## config.mk

```make
export PLATFORM = ihp-sg13g2
export DESIGN_NAME = mem_burst_reader
export DESIGN_NICKNAME = d
export VERILOG_FILES = /design/src/rtl/mem_pkg.sv /design/src/rtl/sync_fifo.sv /design/src/rtl/mem_burst_reader.sv
export SDC_FILE = /design/constraint.sdc
export NUM_CORES = 1
export LEC_CHECK = 0
export ABC_CLOCK_PERIOD_IN_PS = 5050
export CAP_MARGIN = 20
export CORE_MARGIN = 18
export CORE_UTILIZATION = 50
export CTS_CLUSTER_DIAMETER = 100
export DETAILED_ROUTE_END_ITERATION = 16
export DONT_BUFFER_PORTS = 1
export PLACE_DENSITY = 0.71
export SLEW_MARGIN = 20
export SYNTH_ARGS = -nofsm -noshare
export SYNTH_HDL_FRONTEND = slang
export SYNTH_HIERARCHICAL = 1
export SYNTH_SLANG_ARGS = --single-unit
```

## constraint.sdc

```tcl
create_clock -name clock -period 5.05 [get_ports clock]
set_input_delay 0.2525 -clock clock [delete_from_list [all_inputs] [get_ports clock]]
set_output_delay 0.2525 -clock clock [all_outputs]
set_load 0.02 [all_outputs]
```

## src/rtl/mem_pkg.sv

```systemverilog
// Shared constants and FSM encoding for the banked memory
// and its streaming read client.
package mem_pkg;

  localparam int MEM_WIDTH    = 8;
  localparam int MEM_ADDR_W   = 17;
  localparam int MEM_DEPTH    = 64;
  localparam int MEM_BANKS    = 42;
  localparam int MEM_CAPACITY = MEM_BANKS * MEM_DEPTH;

  typedef enum logic [1:0] {
    S_IDLE,
    S_READ,
    S_DRAIN,
    S_DONE
  } rd_state_e;

endpackage

```

## src/rtl/sync_fifo.sv

```systemverilog
// Synchronous FIFO with occupancy count; a write into a
// full FIFO is accepted only when a read frees a slot.
module sync_fifo #(
  parameter int W = 9,
  parameter int D = 4
) (
  input  logic             clock,
  input  logic             reset,
  input  logic             wr_en,
  input  logic [W-1:0]     wr_data,
  input  logic             rd_en,
  output logic [W-1:0]     rd_data,
  output logic [$clog2(D):0] count
);

  localparam int AW = $clog2(D);
  localparam int CW = AW + 1;

  logic [W-1:0]  mem_q [D];
  logic [AW-1:0] wr_ptr_q, wr_ptr_d;
  logic [AW-1:0] rd_ptr_q, rd_ptr_d;
  logic [CW-1:0] count_q, count_d;
  logic          full, empty;
  logic          do_wr, do_rd;

  assign full    = (count_q == CW'(D));
  assign empty   = (count_q == '0);
  assign rd_data = mem_q[rd_ptr_q];
  assign count   = count_q;

  always_comb begin
    do_rd    = rd_en & ~empty;
    do_wr    = wr_en & (~full | do_rd);
    wr_ptr_d = wr_ptr_q;
    rd_ptr_d = rd_ptr_q;
    count_d  = count_q;
    if (do_wr) wr_ptr_d = wr_ptr_q + AW'(1);
    if (do_rd) rd_ptr_d = rd_ptr_q + AW'(1);
    if (do_wr && !do_rd) count_d = count_q + CW'(1);
    if (do_rd && !do_wr) count_d = count_q - CW'(1);
  end

  always_ff @(posedge clock) begin
    if (reset) begin
      wr_ptr_q <= '0;
      rd_ptr_q <= '0;
      count_q  <= '0;
    end else begin
      wr_ptr_q <= wr_ptr_d;
      rd_ptr_q <= rd_ptr_d;
      count_q  <= count_d;
    end
  end

  always_ff @(posedge clock) begin
    if (do_wr) mem_q[wr_ptr_q] <= wr_data;
  end

endmodule

```

## src/rtl/mem_burst_reader.sv

```systemverilog
// Burst read client: issues sequential reads, hides the
// one-cycle memory latency and streams words with backpressure.
module mem_burst_reader
  import mem_pkg::*;
#(
  parameter int WIDTH      = MEM_WIDTH,
  parameter int DEPTH      = MEM_DEPTH,
  parameter int BANKS      = MEM_BANKS,
  parameter int ADDR_W     = MEM_ADDR_W,
  parameter int FIFO_DEPTH = 4
) (
  input  logic              clock,
  input  logic              reset,
  input  logic              start,
  input  logic [ADDR_W-1:0] base_addr,
  input  logic [ADDR_W-1:0] length,
  output logic              busy,
  output logic              done,
  output logic              error,
  output logic [ADDR_W-1:0] mem_address,
  output logic              mem_wr_en,
  output logic [WIDTH-1:0]  mem_data,
  input  logic [WIDTH-1:0]  mem_q,
  output logic [WIDTH-1:0]  out_data,
  output logic              out_valid,
  input  logic              out_ready,
  output logic              out_last
);

  localparam int CW = $clog2(FIFO_DEPTH) + 1;
  localparam logic [ADDR_W:0] CAP = (ADDR_W+1)'(BANKS * DEPTH);
  localparam logic [CW:0] FD = (CW+1)'(FIFO_DEPTH);

  rd_state_e         state_q, state_d;
  logic [ADDR_W-1:0] addr_q, addr_d;
  logic [ADDR_W-1:0] rem_q, rem_d;
  logic [ADDR_W-1:0] maddr_q, maddr_d;
  logic [1:0]        v_q, v_d;
  logic [1:0]        l_q, l_d;
  logic              busy_q, busy_d;
  logic              done_q, done_d;
  logic              error_q, error_d;

  logic [WIDTH:0]    fifo_rd;
  logic [CW-1:0]     fifo_count;
  logic [1:0]        pending;
  logic [CW:0]       occ;
  logic [ADDR_W:0]   end_addr;
  logic              issue, pop;

  sync_fifo #(
    .W (WIDTH + 1),
    .D (FIFO_DEPTH)
  ) u_fifo (
    .clock   (clock),
    .reset   (reset),
    .wr_en   (v_q[1]),
    .wr_data ({l_q[1], mem_q}),
    .rd_en   (pop),
    .rd_data (fifo_rd),
    .count   (fifo_count)
  );

  assign out_valid   = (fifo_count != '0);
  assign out_data    = out_valid ? fifo_rd[WIDTH-1:0] : '0;
  assign out_last    = out_valid & fifo_rd[WIDTH];
  assign pop         = out_valid & out_ready;
  assign busy        = busy_q;
  assign done        = done_q;
  assign error       = error_q;
  assign mem_address = maddr_q;
  assign mem_wr_en   = 1'b0;
  assign mem_data    = '0;

  // In-flight reads reserve FIFO slots so a stall never drops data.
  assign pending  = {1'b0, v_q[0]} + {1'b0, v_q[1]};
  assign occ      = {1'b0, fifo_count} + {{(CW-1){1'b0}}, pending};
  assign issue    = (state_q == S_READ) && (occ < FD);
  assign end_addr = {1'b0, base_addr} + {1'b0, length};

  always_comb begin
    state_d = state_q;
    addr_d  = addr_q;
    rem_d   = rem_q;
    maddr_d = maddr_q;
    v_d     = {v_q[0], issue};
    l_d     = {l_q[0], issue && (rem_q == ADDR_W'(1))};
    done_d  = 1'b0;
    error_d = 1'b0;
    unique case (state_q)
      S_IDLE: begin
        if (start) begin
          if (length == '0) begin
            state_d = S_DONE;
            done_d  = 1'b1;
          end else if (end_addr > CAP) begin
            error_d = 1'b1;
          end else begin
            addr_d  = base_addr;
            rem_d   = length;
            state_d = S_READ;
          end
        end
      end
      S_READ: begin
        if (issue) begin
          maddr_d = addr_q;
          addr_d  = addr_q + ADDR_W'(1);
          rem_d   = rem_q - ADDR_W'(1);
          if (rem_q == ADDR_W'(1)) state_d = S_DRAIN;
        end
      end
      S_DRAIN: begin
        if (pop && out_last) begin
          state_d = S_DONE;
          done_d  = 1'b1;
        end
      end
      S_DONE: state_d = S_IDLE;
      default: state_d = S_IDLE;
    endcase
    busy_d = (state_d != S_IDLE);
  end

  always_ff @(posedge clock) begin
    if (reset) begin
      state_q <= S_IDLE;
      addr_q  <= '0;
      rem_q   <= '0;
      maddr_q <= '0;
      v_q     <= '0;
      l_q     <= '0;
      busy_q  <= 1'b0;
      done_q  <= 1'b0;
      error_q <= 1'b0;
    end else begin
      state_q <= state_d;
      addr_q  <= addr_d;
      rem_q   <= rem_d;
      maddr_q <= maddr_d;
      v_q     <= v_d;
      l_q     <= l_d;
      busy_q  <= busy_d;
      done_q  <= done_d;
      error_q <= error_d;
    end
  end

endmodule

```

## ihp-sg13g2_excerpts/config.mk

```make
# Excerpt of ihp-sg13g2/config.mk
# A value set with ?= is a default, which the design's own settings replace.
export DONT_USE_CELLS += \
sg13g2_lgcp_1 \
sg13g2_sighold \
sg13g2_slgcp_1 \
sg13g2_dfrbp_2
export IO_PLACER_V ?= Metal2
export IO_PLACER_H ?= Metal3
export CORE_MARGIN ?= 17.5
export PLACE_DENSITY ?= 0.65
export MIN_ROUTING_LAYER    ?= Metal2
export MAX_ROUTING_LAYER    ?= Metal5
```

## ihp-sg13g2_excerpts/tech.lef

```lef
# Excerpt of ihp-sg13g2/lef/sg13g2_tech.lef
LAYER Metal2
  TYPE ROUTING ;
  DIRECTION VERTICAL ;
  PITCH 0.48 ;
  WIDTH 0.20 ;
END Metal2
LAYER Metal3
  TYPE ROUTING ;
  DIRECTION HORIZONTAL ;
  PITCH 0.42 ;
  WIDTH 0.20 ;
END Metal3
LAYER Metal4
  TYPE ROUTING ;
  DIRECTION VERTICAL ;
  PITCH 0.48 ;
  WIDTH 0.20 ;
END Metal4
LAYER Metal5
  TYPE ROUTING ;
  DIRECTION HORIZONTAL ;
  PITCH 0.42 ;
  WIDTH 0.20 ;
END Metal5
# Excerpt of ihp-sg13g2/lef/sg13g2_stdcell.lef
SITE CoreSite
  CLASS CORE ;
  SIZE 0.48 BY 3.78 ;
END CoreSite
```

## ihp-sg13g2_excerpts/setRC.tcl

```tcl
# Excerpt of ihp-sg13g2/setRC.tcl
# Resistance in kohm and capacitance in pF, per um of wire. Final timing uses extracted values instead.
set_layer_rc -layer Metal2 -resistance 2.53519E-03 -capacitance 1.69121E-04
set_layer_rc -layer Metal3 -resistance 1.54329E-03 -capacitance 1.82832E-04
set_layer_rc -layer Metal4 -resistance 6.31424E-04 -capacitance 1.66454E-04
set_layer_rc -layer Metal5 -resistance 6.84051E-04 -capacitance 8.57431E-05
set_wire_rc -signal -resistance 2.07259E-03 -capacitance 1.73072E-04
set_wire_rc -clock -resistance 2.48603E-03 -capacitance 1.44812E-04
```

## ihp-sg13g2_excerpts/cells.lib

```liberty
/* Excerpt of the cell library that the flow read, with its values unchanged. It holds, for a
   selection of cell families, the type with the most total area after synthesis. Some cells of the
   worst setup path after synthesis are included. Some of that path's arcs have their delay table,
   with only the index points near the path's slews and loads. Of an arc's conditions, only those
   that set its delay on the path are kept. Everything else is left out. */
/* ihp-sg13g2/lib/sg13g2_stdcell_typ_1p20V_25C.lib */
library (sg13g2_stdcell_typ_1p20V_25C) {
  delay_model : table_lookup;
  capacitive_load_unit (1,pf);
  leakage_power_unit : "1pW";
  time_unit : "1ns";
  voltage_unit : "1V";
  nom_temperature : 25;
  nom_voltage : 1.2;
  operating_conditions (sg13g2_stdcell_typ_1p20V_25C) {
    process : 1;
    temperature : 25;
    voltage : 1.2;
  }
  lu_table_template (TIMING_DELAY_7x7ds1) {
    variable_1 : input_net_transition;
    variable_2 : total_output_net_capacitance;
  }
  cell (sg13g2_a21oi_1) {
    area : 9.072;
    cell_leakage_power : 114.477;
    pin (Y) {
      direction : "output";
      function : "!((A1*A2)+B1)";
      max_capacitance : 0.3;
    }
    pin (A1) {
      direction : "input";
      capacitance : 0.00301392;
    }
    pin (A2) {
      direction : "input";
      capacitance : 0.00304949;
    }
    pin (B1) {
      direction : "input";
      capacitance : 0.00287829;
    }
  }
  cell (sg13g2_a221oi_1) {
    area : 14.5152;
    pin (Y) {
      direction : "output";
      function : "!((A1*A2)+(B1*B2)+C1)";
      max_capacitance : 0.3;
      timing () {
        related_pin : "A1";
        timing_sense : negative_unate;
        timing_type : combinational;
        when : "(A2 * B1 * !B2 * !C1)";
        cell_rise (TIMING_DELAY_7x7ds1) {
          index_1 ("0.0186, 0.0966");
          index_2 ("0.001, 0.0234");
          values ( \
            "0.10679, 0.30735", \
            "0.135137, 0.3378" \
          );
        }
      }
    }
    pin (A1) {
      direction : "input";
      capacitance : 0.00296655;
    }
    pin (A2) {
      direction : "input";
      capacitance : 0.00300247;
    }
    pin (B1) {
      direction : "input";
      capacitance : 0.00292453;
    }
    pin (B2) {
      direction : "input";
      capacitance : 0.00302059;
    }
    pin (C1) {
      direction : "input";
      capacitance : 0.0028559;
    }
  }
  cell (sg13g2_and3_1) {
    area : 12.7008;
    pin (X) {
      direction : "output";
      function : "(A*B*C)";
      max_capacitance : 0.3;
      timing () {
        related_pin : "B";
        timing_sense : positive_unate;
        timing_type : combinational;
        cell_fall (TIMING_DELAY_7x7ds1) {
          index_1 ("0.0186, 0.0966, 0.174");
          index_2 ("0.001, 0.0234");
          values ( \
            "0.0656577, 0.1233", \
            "0.102498, 0.161188", \
            "0.126763, 0.187159" \
          );
        }
      }
    }
    pin (A) {
      direction : "input";
      capacitance : 0.00253572;
    }
    pin (B) {
      direction : "input";
      capacitance : 0.00251441;
    }
    pin (C) {
      direction : "input";
      capacitance : 0.00252248;
    }
  }
  cell (sg13g2_buf_8) {
    area : 23.5872;
    pin (X) {
      direction : "output";
      function : "A";
      max_capacitance : 2.4;
      timing () {
        related_pin : "A";
        timing_sense : positive_unate;
        timing_type : combinational;
        cell_fall (TIMING_DELAY_7x7ds1) {
          index_1 ("0.0186, 0.0966");
          index_2 ("0.001, 0.1872");
          values ( \
            "0.0630408, 0.128584", \
            "0.100198, 0.166951" \
          );
        }
      }
    }
    pin (A) {
      direction : "input";
      capacitance : 0.00856578;
    }
  }
  cell (sg13g2_dfrbpq_1) {
    area : 48.9888;
    cell_leakage_power : 510.516;
    pin (Q) {
      direction : "output";
      function : "IQ";
      max_capacitance : 0.3;
    }
    pin (CLK) {
      direction : "input";
      capacitance : 0.00276968;
    }
    pin (D) {
      direction : "input";
      capacitance : 0.00141962;
    }
    pin (RESET_B) {
      direction : "input";
      capacitance : 0.00508666;
    }
    ff (IQ,IQN) {
      clear : "RESET_B'";
      clocked_on : "CLK";
      next_state : "D";
    }
  }
  cell (sg13g2_mux2_1) {
    area : 18.144;
    cell_leakage_power : 246.339;
    pin (X) {
      direction : "output";
      function : "(!S*A0)+(S*A1)";
      max_capacitance : 0.3;
    }
    pin (A0) {
      direction : "input";
      capacitance : 0.00278055;
    }
    pin (A1) {
      direction : "input";
      capacitance : 0.00288461;
    }
    pin (S) {
      direction : "input";
      capacitance : 0.00505031;
    }
  }
  cell (sg13g2_nand4_1) {
    area : 10.8864;
    pin (Y) {
      direction : "output";
      function : "!(A*B*C*D)";
      max_capacitance : 0.3;
      timing () {
        related_pin : "B";
        timing_sense : negative_unate;
        timing_type : combinational;
        cell_fall (TIMING_DELAY_7x7ds1) {
          index_1 ("0.0186, 0.0966, 0.174, 0.3294");
          index_2 ("0.001, 0.0234");
          values ( \
            "0.0712232, 0.249198", \
            "0.0971045, 0.281225", \
            "0.115536, 0.311595", \
            "0.142168, 0.366828" \
          );
        }
      }
    }
    pin (A) {
      direction : "input";
      capacitance : 0.00287103;
    }
    pin (B) {
      direction : "input";
      capacitance : 0.00301034;
    }
    pin (C) {
      direction : "input";
      capacitance : 0.00302907;
    }
    pin (D) {
      direction : "input";
      capacitance : 0.00299934;
    }
  }
}
```

==> Yosys cells after proc, flatten, opt, wreduce, memory -nomap -nowiden <==
Memory sizes are Yosys's and may differ from the RTL's. A register that Yosys moved wholly into a read port is not among the register bits.
Cells that the tools add are included.
{ "totals": {"in_bits": 46, "regBits": 67, "ram_bits": 36, "out_inout_bits": 39, "memories": 1} }
{ "mem_list": {"columns": ["name", "depth", "width", "rd", "rd_ports_with_merged_regs", "write_ports", "line_no", "text"], "rows": [
  ["u_fifo.mem_q", 4, 9, 1, 1, 1, "sync_fifo.sv:19", "logic [W-1:0] mem_q [D];"]
]} }
{ "classes": {"add_sub_neg": 9, "reduce_logical": 17, "eq_ne": 9, "order_cmp": 2, "bitwise_logic": 9, "muxes": 29} }
{ "op_table": {"columns": ["op", "n"], "rows": [
  ["17-bit two-way mux", 8],
  ["17-bit one-hot mux with 2 select lines", 2],
  ["17-bit by 17-bit adder with 18-bit output", 1],
  ["18-bit by 12-bit > comparator with 1-bit output, second input constant", 1],
  ["17-bit by 1-bit adder with 17-bit output, second input constant", 1],
  ["17-bit by 1-bit equality test with 1-bit output, second input constant", 1],
  ["17-bit logical NOT", 1],
  ["17-bit by 1-bit subtractor with 17-bit output, second input constant", 1],
  ["2-bit two-way mux", 8],
  ["8-bit two-way mux", 1],
  ["2-bit != test, second input constant", 4],
  ["2-bit one-hot mux with 4 select lines", 1],
  ["1-bit two-way mux", 6],
  ["3-bit two-way mux", 2],
  ["2-bit nonzero test", 3],
  ["1-bit logical AND", 5],
  ["5-bit AND reduction", 1],
  ["2-bit by 1-bit adder with 2-bit output, second input constant", 2],
  ["3-bit by 2-bit adder with 4-bit output", 1],
  ["1-bit AND", 4],
  ["2-bit equality test, second input constant", 2],
  ["4-bit by 3-bit less-than comparator with 1-bit output, second input constant", 1],
  ["1-bit inverter", 4],
  ["4-bit OR reduction", 1],
  ["other kinds (12)", 13]
]} }

==> Longest topological paths before layout <==
{ "depth": {"ltp_word": 8, "ltp_mapped": 14} }

==> Hierarchy <==
Netlist, hierarchy kept.
{ "by_module_without_submodules": {"columns": ["mod", "cells_per_inst", "n_inst", "area_per_inst_um2"], "rows": [
  ["mem_burst_reader", 607, 1, 8100.8],
  ["sync_fifo", 142, 1, 3741.3]
]} }

==> Worst setup path after synthesis <==
No wires, ideal clock.
{ "synth_timing": {"kind": "input -> register", "start": "input port length[0]", "end": "register addr_q[11]", "path_slack_ns": 3.067, "cell_stages": 13, "path_buffers": 3, "setup_time_ns": 0.124, "arrival_time_ns": 1.859, "path_cell_list": "buf_8 a21o_1 a221oi_1 or4_2 a21oi_2 o21ai_1 nand2_1 a221oi_1 nand4_1 buf_4 buf_8 and3_1 or4_1"} }
{ "synth_between": {"elab_chain_cells": 4} }
{ "synth_rtl": {"columns": ["item", "line_no", "text"], "rows": [
  ["start, declared", "mem_burst_reader.sv:16", "input logic [ADDR_W-1:0] length,"],
  ["17-bit by 17-bit adder with 18-bit output", "mem_burst_reader.sv:79", "assign end_addr = {1'b0, base_addr} + {1'b0, length};"],
  ["18-bit by 12-bit > comparator with 1-bit output", "mem_burst_reader.sv:96", "end else if (end_addr > CAP) begin"],
  ["2-bit != test (no line)", null, null],
  ["5-bit AND reduction (no line) (*)", null, null],
  ["end signal, assigned", "mem_burst_reader.sv:138", "addr_q <= addr_d;"],
  ["end, declared", "mem_burst_reader.sv:35", "logic [ADDR_W-1:0] addr_q, addr_d;"]
]} }
Mark *: on every way between the ends. The rest lies on a longest branch, timed or not.
A chain may end at the register's enable or synchronous reset.

==> Worst setup path in the final report <==
{ "layout_timing": {"start": "input port length[0]", "end": "register addr_q[5]"} }
The elaborated chain is that of the path after synthesis.

==> Use of the excerpt's cells after synthesis <==
{ "synth_cell_usage": {"columns": ["lib_cell", "n", "area_um2"], "rows": [
  ["dfrbpq_1", 105, 5143.8],
  ["mux2_1", 39, 707.6],
  ["a21oi_1", 62, 562.5],
  ["and3_1", 18, 228.6],
  ["a221oi_1", 15, 217.7],
  ["nand4_1", 17, 185.1],
  ["buf_8", 4, 94.3],
  ["types not in the excerpt (30)", 489, 4702.4],
  ["all cells", 749, 11842.1]
]} }

==> Cell delays on the worst setup path before layout <==
No wires, ideal clock.
{ "synth_path_start": {"kind": "input -> register", "input_arrival_ns": 0.2525} }
{ "synth_arcs": {"columns": ["lib_cell", "arc", "edges", "input_slew_ns", "output_load_pF", "arc_delay_ns", "out_arrival_ns"], "rows": [
  ["buf_8", "A to X", "fall to fall", 0.0000, 0.0216, 0.0614, 0.3139],
  ["a21o_1", "A2 to X", "fall to fall", 0.0231, 0.0030, 0.1080, 0.4219],
  ["a221oi_1", "B2 to Y", "fall to rise", 0.0275, 0.0120, 0.2084, 0.6303],
  ["or4_2", "A to X", "rise to rise", 0.2167, 0.0144, 0.1927, 0.8230],
  ["a21oi_2", "A1 to Y", "rise to fall", 0.0510, 0.0116, 0.0715, 0.8945],
  ["o21ai_1", "A2 to Y", "fall to rise", 0.0614, 0.0091, 0.1327, 1.0272],
  ["nand2_1", "B to Y", "rise to fall", 0.1288, 0.0030, 0.0756, 1.1029],
  ["a221oi_1", "A1 to Y", "fall to rise", 0.0425, 0.0082, 0.1800, 1.2829],
  ["nand4_1", "B to Y", "rise to fall", 0.1711, 0.0036, 0.1371, 1.4200],
  ["buf_4", "A to X", "fall to fall", 0.0948, 0.0245, 0.1155, 1.5354],
  ["buf_8", "A to X", "fall to fall", 0.0357, 0.0293, 0.0812, 1.6167],
  ["and3_1", "B to X", "fall to fall", 0.0271, 0.0024, 0.0733, 1.6900],
  ["or4_1", "C to X", "fall to fall", 0.0226, 0.0014, 0.1692, 1.8592]
]} }
{ "synth_capture": {"arrival_time_ns": 1.8592, "required_ns": 4.9261, "path_slack_ns": 3.0669} }

==> metrics.cfg <==
[synthesis]
synth_seq_area_share_pct = 43.44
synthesis.area_um2 = 11840
syn-instance-count = 749
syn_area_per_cell_um2 = 15.81
ys_warn_count = 4
ys_types = 37
ys_seq_elements = 105

[clock_network]
cts_buffers = 17
cts_max_level = 4
clock-root-buffer = buf_8
clkLatencyLatePin_ns = 0.30
post-cts-setup-buffer-count = 0
postCtsHoldBufs = 0
ctsResizeCount = 0
clk_path_buf_depth = 2
cts.sinks = 105
clkTransAtPathRegs_ns = 0.03
cts_tree = built

[die]
rows = 40
die_x_um = 189.9
io_pins = 85
tap_cells = 0
dieHeight_um = 189.9
die_area_um2 = 36060
coreArea_um2 = 23220
start_util_pct = 50.99

[outcome]
violations = fanout limit
status = finished, violations left

[finish]
layout.nets = 897
finalInstanceArea_um2 = 13110
num_antenna_cells = 0
area_delta_synth_final_pct = 10.68
drive_above_1_share_pct = 2.687
fill_cells = 1268

[timing]
rsz0062_at_grt = false
drv_fanout = 1
finalMaxSlewViolations = 0
setup_viol = 0
hold_viol = 0
layout_setup_ws_ns = 2.753
holdWs_ns = 0.008551
finalCriticalPeriod_ns = 2.297
tightest_slew_ns = 0.5753
min_period_over_period_pct = 45.49
finalSetupTns_ns = 0
slew_headroom_pct = 77.06
clock_skew_ns = 0.01137
fmax_mhz = 435.3

[min_path]
whs_endpoint = mem_address[16]
hp-start = reset
hold_depth = 1
hold_path.class = primary input to register

[worst_setup_path]
crit_chain = a21o_1 -> a221oi_1 -> or4_2 -> a21oi_2 -> o21ai_1 -> nand2_1 -> a221oi_1 -> nand4_1 -> buf_1 -> buf_1 -> buf_1 -> a21o_1 -> a221oi_1
timing.rr.end = u_fifo/mem_q[0][2]
r2r_slack_ns = 2.96
start_kind = primary input
reg2reg_depth = 7
crit_family = compound AO/OA/AOI/OAI gates
slowest_stage = nand4_1
critPathMaxFanout = 8
worstSetupPathType = primary input to register
worst-path-buf-inv = 3
crit_path_end_kind = register
worstPathArrival_ns = 2.45
critPathRequiredTime_ns = 5.20
slowest_delay_ns = 0.28
r2r-start = u_fifo/count[0]

[power]
p_total_w = 0.001938
power.density_nw_per_um2 = 147.9
p_leak_nw = 693.3
peakVddDrop_uv = 1910

[global_route]
grtUsageTotal_pct = 8.917
antenna_found_initial = 0
grt_max_degree = 61
grt_pass1_wl_um = 37500
grt-ovfl-total = 0
grt_pass1_vias = 5591

[placed_design]
dp_hpwl_um = 18510
place_ws_ns = 2.486
io_buffers = 0
postPlaceCellArea_um2 = 12320
gp_congestion = 0.5080

[routing]
viasPerCell = 6.433
routedWlPerCell_um = 27.65
drt_iter0_drc = 339
postRouteAntennaNets = 0
drt-pass1-iter-count = 5
drc_errors = 0
routed_wl_um = 23670
vias = 5507

[run]
cap_violations = 0

==> sequential cells by signal, indices dropped and copies added, names as in the netlist, named ones only <==
register,cells
state_q,2
done,1
mem_address,17
u_fifo/rd_ptr_q,2
rem_q,17
addr_q,17
u_fifo/mem_q,36
l_q,2
u_fifo/count,3
error,1
busy,1
u_fifo/wr_ptr_q,2
v_q,2
==> cell families (layout without fill, tap and decap cells) <==
family,Yosys count,in the layout,synth area share (%)
flip-flops,105,105,43.44
XOR/XNOR,24,24,2.942
other,3,114,0.1839
AO/OA/AOI/OAI,154,154,13.25
multiplexers,48,48,8.871
AND/OR/NAND/NOR,319,319,24.74
buffers and inverters,96,92,6.573
==> worst max-delay path by stage <==
stage	startpoint	endpoint	slack, ns	depth (start not counted)
final	length[0]	addr_q[5]	2.75	13
after global routing	length[0]	addr_q[5]	2.57	13
after CTS	length[0]	addr_q[5]	2.79	13
after detailed placement	length[0]	addr_q[5]	2.49	13
after global placement	length[0]	addr_q[11]	2.59	13
after floorplan	length[0]	addr_q[11]	3.07	13
==> Yosys cell counts (all sizes together) <==
cell type | n | area (µm²)
a21o | 17 | 215.9
a21oi | 63 | 577.0
a221oi | 15 | 217.7
a22oi | 13 | 141.0
and2 | 17 | 154.2
and3 | 18 | 228.6
and4 | 5 | 74.39
buf | 72 | 647.7
dfrbpq | 105 | 5144
inv | 24 | 130.6
mux2 | 39 | 707.6
mux4 | 9 | 342.9
nand2 | 75 | 544.3
nand2b | 9 | 81.65
nand3 | 33 | 299.4
nand3b | 8 | 101.6
nand4 | 17 | 185.1
nor2 | 44 | 319.3
nor2b | 32 | 293.9
nor3 | 27 | 259.5
nor4 | 13 | 141.5
o21ai | 46 | 417.3
or2 | 10 | 90.72
or3 | 3 | 38.10
or4 | 8 | 117.9
tiehi | 2 | 14.52
tielo | 1 | 7.258
xnor2 | 16 | 232.2
xor2 | 8 | 116.1
==> final cells by class <==
type | count | area, µm² | share of cell area, %
clock buffer | 17 | 749.3 | 5.717
inverter | 24 | 130.6 | 0.9967
multi-input combinational | 545 | 5899 | 45.00
clock inverter | 7 | 38.10 | 0.2907
timing repair buffer | 44 | 319.3 | 2.436
sequential | 105 | 5144 | 39.24
tie | 114 | 827.4 | 6.312
==> per-layer routing <==
metal / vias up / wire length, µm / global-route usage (%)
Metal1: 2816 / - / -
Metal2: 2522 / 12080 / 21.95
Metal3: 163 / 10620 / 14.30
Metal4: 6 / 861 / 0.1734
Metal5: - / 99 / 0.09701
==> report_power, final <==
part	internal [W]	switching, W
clock	0.000479	0.000246
sequential	0.00113	0.00000351
combinational	0.0000323	0.0000464
==> through the flow <==
stage,util (%),std cells
after global placement,53.05,832
after global routing,56.44,856
after detailed placement,53.05,832
after floorplan,-,860
final,56.44,856
after CTS,56.44,856
==> cell usage in the layout (no fill, tap or decap), types with 9 or more instances in the layout <==
cell and count:
dfrbpq_1 105, tiehi 105, nand2_1 75, a21oi_1 62, o21ai_1 46, nor2_1 44
buf_1 44, mux2_1 39, nand3_1 33, inv_1 31, nor2b_1 31, nor3_1 25
and3_1 18, a21o_1 17, and2_1 17, nand4_1 17, xnor2_1 16, buf_16 16
a221oi_1 15, nor4_1 13, a22oi_1 13, or2_1 10, nand2b_1 9, tielo 9
mux4_1 9
No activity file was read; power rests on OpenSTA's default activity.
